<file path="config.mk">
export PLATFORM = asap7
export DESIGN_NAME = mem_block_mover
export DESIGN_NICKNAME = d
export VERILOG_FILES = /design/src/rtl/mem_pkg.sv /design/src/rtl/mem_range_check.sv /design/src/rtl/mem_block_mover.sv
export SDC_FILE = /design/constraint.sdc
export NUM_CORES = 1
export LEC_CHECK = 0
export BUFFER_PORTS_ARGS = -buffer_cell BUFx3_ASAP7_75t_R
export CORE_MARGIN = 1
export CORE_UTILIZATION = 58
export CORNER = TC
export DETAILED_ROUTE_END_ITERATION = 7
export PLACE_DENSITY = 0.83
export SLEW_MARGIN = 15
export SYNTH_ARGS = -nofsm -noshare
export SYNTH_HDL_FRONTEND = slang
export SYNTH_SLANG_ARGS = --single-unit
export TNS_END_PERCENT = 1
</file>
<file path="constraint.sdc">
# times in ps, capacitances in fF
create_clock -name clock -period 805 [get_ports clock]
set_input_delay 161 -clock clock [delete_from_list [all_inputs] [get_ports clock]]
set_output_delay 161 -clock clock [all_outputs]
set_load 3 [all_outputs]
</file>
<file path="src/rtl/mem_pkg.sv">
// rtl/mem_pkg.sv - shared encodings and sizes for the block mover
package mem_pkg;

  localparam int MEM_TOP = 256;
  localparam int AW      = 16;
  localparam int DW      = 16;

  typedef enum logic [1:0] {
    OP_READ  = 2'b00,
    OP_WRITE = 2'b01,
    OP_COPY  = 2'b10,
    OP_FILL  = 2'b11
  } op_t;

  typedef enum logic [2:0] {
    IDLE = 3'd0,
    RD   = 3'd1,
    RDW  = 3'd2,
    WR   = 3'd3,
    RESP = 3'd4
  } state_t;

endpackage

</file>
<file path="src/rtl/mem_range_check.sv">
// rtl/mem_range_check.sv - flags a command whose touched word range leaves the memory
module mem_range_check
  import mem_pkg::*;
#(
  parameter bit IS_SRC = 1'b0
) (
  input  logic [AW-1:0] base,
  input  logic [AW-1:0] len,
  input  op_t           op,
  output logic          err
);

  logic          used;
  logic [AW:0]   eff_len;
  logic [AW:0]   end_excl;

  // One extra bit so base+len cannot wrap; the range is legal while base+len <= MEM_TOP+1.
  always_comb begin
    used     = IS_SRC ? (op == OP_READ || op == OP_COPY) : (op != OP_READ);
    eff_len  = (op == OP_READ || op == OP_WRITE) ? (AW+1)'(1) : {1'b0, len};
    end_excl = {1'b0, base} + eff_len;
    err      = used && (eff_len != '0) && (end_excl > (AW+1)'(MEM_TOP + 1));
  end

endmodule

</file>
<file path="src/rtl/mem_block_mover.sv">
// rtl/mem_block_mover.sv - single-command read/write/copy/fill engine on the word memory port
module mem_block_mover
  import mem_pkg::*;
(
  input  logic          clock,
  input  logic          reset,
  input  logic          cmd_valid,
  output logic          cmd_ready,
  input  logic [1:0]    cmd_op,
  input  logic [AW-1:0] cmd_src,
  input  logic [AW-1:0] cmd_dst,
  input  logic [AW-1:0] cmd_len,
  input  logic [DW-1:0] cmd_data,
  output logic          rsp_valid,
  input  logic          rsp_ready,
  output logic [DW-1:0] rsp_data,
  output logic          rsp_err,
  output logic          busy,
  output logic [AW-1:0] Address,
  output logic [DW-1:0] DataIn,
  output logic          MemWrite,
  input  logic [DW-1:0] MemVal
);

  state_t        state, state_nx;
  op_t           op_reg;
  logic [AW-1:0] src_reg, dst_reg, cnt_reg;
  logic [DW-1:0] data_reg;
  logic          err_reg;

  op_t           op_in;
  logic          accept;
  logic          src_err, dst_err, range_err;
  logic [AW-1:0] len_eff;

  assign op_in     = op_t'(cmd_op);
  assign accept    = cmd_valid && (state == IDLE);
  assign range_err = src_err || dst_err;
  assign len_eff   = (op_in == OP_READ || op_in == OP_WRITE) ? AW'(1) : cmd_len;

  mem_range_check #(.IS_SRC(1'b1)) u_src_check (
    .base (cmd_src),
    .len  (cmd_len),
    .op   (op_in),
    .err  (src_err)
  );

  mem_range_check #(.IS_SRC(1'b0)) u_dst_check (
    .base (cmd_dst),
    .len  (cmd_len),
    .op   (op_in),
    .err  (dst_err)
  );

  // State register.
  always_ff @(posedge clock) begin
    if (reset) state <= IDLE;
    else       state <= state_nx;
  end

  // Next state and memory-port / handshake outputs.
  always_comb begin
    state_nx  = state;
    cmd_ready = 1'b0;
    rsp_valid = 1'b0;
    busy      = 1'b1;
    Address   = '0;
    DataIn    = '0;
    MemWrite  = 1'b0;
    case (state)
      IDLE: begin
        cmd_ready = 1'b1;
        busy      = 1'b0;
        if (accept) begin
          if (range_err || len_eff == '0)                state_nx = RESP;
          else if (op_in == OP_READ || op_in == OP_COPY) state_nx = RD;
          else                                           state_nx = WR;
        end
      end
      RD: begin
        Address  = src_reg;
        state_nx = RDW;
      end
      RDW: begin
        Address  = src_reg;
        state_nx = (op_reg == OP_READ) ? RESP : WR;
      end
      WR: begin
        Address  = dst_reg;
        DataIn   = data_reg;
        MemWrite = 1'b1;
        if (cnt_reg == AW'(1))       state_nx = RESP;
        else if (op_reg == OP_COPY)  state_nx = RD;
        else                         state_nx = WR;
      end
      RESP: begin
        rsp_valid = 1'b1;
        if (rsp_ready) state_nx = IDLE;
      end
      default: state_nx = IDLE;
    endcase
  end

  // Only READ and COPY return a data word; data_reg is zeroed at accept for them.
  assign rsp_data = (rsp_valid && (op_reg == OP_READ || op_reg == OP_COPY)) ? data_reg : '0;
  assign rsp_err  = rsp_valid && err_reg;

  // Command latch, read capture and per-word address/count stepping.
  always_ff @(posedge clock) begin
    if (reset) begin
      op_reg   <= OP_READ;
      src_reg  <= '0;
      dst_reg  <= '0;
      cnt_reg  <= '0;
      data_reg <= '0;
      err_reg  <= 1'b0;
    end else begin
      case (state)
        IDLE: if (accept) begin
          op_reg   <= op_in;
          src_reg  <= cmd_src;
          dst_reg  <= cmd_dst;
          cnt_reg  <= len_eff;
          data_reg <= (op_in == OP_WRITE || op_in == OP_FILL) ? cmd_data : '0;
          err_reg  <= range_err;
        end
        RDW: data_reg <= MemVal;
        WR: begin
          src_reg <= src_reg + AW'(1);
          dst_reg <= dst_reg + AW'(1);
          cnt_reg <= cnt_reg - AW'(1);
        end
        default: ;
      endcase
    end
  end

endmodule

</file>
==> flow_summary.ini <==
[run_status]
outcome = complete, no violations

[yosys]
synth-simple-area-share_pct = 30.4
syn_inst = 916
synthArstFlopShare_pct = 0
ys_ff_latch = 70
synth.distinct_cells = 40
synthFlopType = DFFHQNx1
synth_comb_area_leader = simple AND/OR/NAND/NOR gates
syn_avg_cell_area_um2 = 0.115
synth_fa_ha_area_share_pct = 2.13
synth_fp_nets = 1004
synth_top_area_cell = DFFHQNx1
synth_seq_area_share_pct = 19.4
syn_area_um2 = 105
synth_xor_area_share_pct = 9.92
synth.area.top_cells = DFFHQNx1 (19%), NOR2x1 (7.5%), OA21x2 (7.3%)
yosysWarnings = 1
synth_compound_area_share_pct = 30.2
netlist.area_leader.share_pct = 19.4

[floorplanning]
die-area_um2 = 239
chipHeight_um = 15.5
dieWidth_um = 15.5
ios = 139
start_util_pct = 59.2
core_um2 = 178
fp-row-count = 49

[clock_tree]
postCtsResizedCells = 0
clkSinkCount = 70
holdBufCountCts = 0
cts_setup_buffers = 0
cts_tree = built
clk_latency_ps = 65
cts_root_buf = BUFx4
cts_max_level = 3
cts_buffer_depth = 2
clk_pin_slew_ps = 23
cts_made_buffers = 9

[global_routing]
grt_use_total_pct = 12.4
grt.overflow.total = 0
grt_pass1_vias = 8019
grt_pass1_wl_um = 3950
grt_max_degree = 54

[setup_path]
cp_slowest_stage_delay_ps = 50
arrival_ps = 674
crit_chain = BUFx3 > INVx1 > OA21x2 > FAx1 > INVx1 > OA21x2 > AO32x1 > OA21x2 > OA21x2 > AO21x1 > XOR2x2 > OA211x2 > AO32x1 > OA211x2 > AOI211x1
r2r_start = state[2]
rr_endpoint = cnt_reg[1]
reg2reg_slack_ps = 325
required_ps = 855
reg2reg_depth = 7
cp_max_fo = 47
timing.critical_path.mode_cell = OA21x2
critPathLaunch = cmd_op[1]
endpoint_kind = flop
startpoint_type = input pin
cp_slowest_cell = BUFx3
crit_type = in2reg

[power]
intPower_uw = 356
seqPwrFrac_pct = 33.0
p_per_area_mw_per_mm2 = 5210
power_frac_clock_pct = 12.5
p_comb_share_pct = 54.5
leakagePower_uw = 0.105
peakVddDrop_mv = 2.24
swShare_pct = 41.5
p_sw_uw = 253

[routing]
wl_m4_um = 277
drt_iter0_drc = 255
m3_length_um = 1260
first_pass_iters = 4
vias_per_cell = 8.19
drt-m2-wl_um = 890
drc = 0
wl_per_cell_um = 2.28
drt-total-wl_um = 2510
vias = 8998
drt.antenna.violating_nets = 0

[sta]
rsz0062_at_grt = false
finalSetupViolations = 0
timing.fmax_mhz = 1600
setup_tns_ps = 0
finalHoldViolations = 0
fin_skew_ps = 4.88
drv_slew = 0
worst_pin_slew_ps = 199
fin_ws_ps = 182
layout_min_cycle_time_ps = 623
fin_hold_ws_ps = 58.7
fin_crit_sh_pct = 77.4
max_slew_margin_pct = 37.9

[worst_hold_path]
min_path_cells = 1
hp-start = dst_reg[6]
min_path_type = reg2reg
hold_path_end = dst_reg[6]

[layout]
nets = 1084
area_growth_syn_to_layout_pct = 11.0
final_cell_mix = BUFx3 (143), NOR2x1 (90), OA21x2 (75)
num_antenna_cells = 0
drive_gt1_share_pct = 42.3
final_common_cell = BUFx3
stdcell_count = 1099
post-route-util_pct = 65.7
num-fill-cells = 985

[placed_design]
dpl.hpwl_um = 1920
io_buffers = 138
dp_slack_ps = 122
finalWeightedCongestion = 0.594
dp_cells = 1083

[run]
drv_cap = 0
==> metal layers <==
| metal | GRT usage (%) | vias up | part of all wire [%] |
|---|---|---|---|
| M6 | 0 | 0 | 0 |
| M4 | 2.93 | 88 | 11 |
| M2 | 28.4 | 4817 | 35 |
| M5 | 2.74 | 0 | 3.3 |
| M7 | 0 | - | 0 |
| M1 | - | 3454 | - |
| M3 | 26.0 | 639 | 50 |
==> how the worst max path moves through the flow <==
| stage | endpoint | slack [ps] | cells after the start |
|---|---|---|---|
| 2_1_floorplan | err_reg | 109 | 18 |
| 4_1_cts | err_reg | 192 | 15 |
| 3_3_place_gp | err_reg | 127 | 15 |
| 5_1_grt | err_reg | 173 | 15 |
| 3_5_place_dp | err_reg | 122 | 15 |
| 6_report | err_reg | 182 | 15 |
==> metrics by stage <==
| step | area, um2 | total power (uW) |
|---|---|---|
| final | 117 | 609 |
| after global routing | 117 | 628 |
| after CTS | 117 | 606 |
| after detailed placement | 115 | 534 |
| after global placement | 115 | 531 |
| after floorplan | 105 | 490 |
==> synth_stat cells (all sizes together) (2+ instances only) <==
library cell / number
AOI21: 16
AO32: 26
AOI22: 3
AO21: 54
XOR2: 22
OAI21: 22
DFFHQN: 70
AND2: 42
OR5: 2
AOI211: 7
NAND3: 2
OA21: 75
AND3: 64
OAI22: 20
NAND2: 24
AO221: 6
MAJ: 14
OR4: 8
AND4: 17
XNOR2: 43
FA: 2
BUF: 75
OA211: 42
OR3: 61
OA22: 3
INV: 61
OR2: 18
AND5: 18
NOR3: 3
NOR2: 90
==> layout make-up <==
type                    instances  area (um2)  area share, %
repair buffers                144        12.7           10.8
flip-flops and latches         70        20.4           17.5
clock inverters                 5       0.365          0.312
inverters                      61        2.67           2.28
multi-input cells             710        76.5           65.4
well taps                      98        2.86           2.45
clock buffers                  11        1.43           1.22
==> cells by family after synthesis <==
family | count (synthesis)
flops | 70
buf+inv | 136
fa+ha+maj | 16
compound gates | 280
simple gates | 349
xor+xnor | 65
==> power groups by stage <==
stage / Sequential, uW / Combinational, uW / Clock (uW)
6_report: 201 / 331 / 76.1
5_1_grt: 204 / 345 / 79.0
4_1_cts: 201 / 329 / 75.7
3_5_place_dp: 205 / 328 / 0
3_3_place_gp: 205 / 326 / 0
2_1_floorplan: 199 / 291 / 0
==> critical path, delay by kind of cell <==
kind	cells	cell delay, ps
compound gates	10	321
fa+ha+maj	1	30
xor+xnor	1	26
buf+inv	3	120
Power figures use the tool's default switching activity.
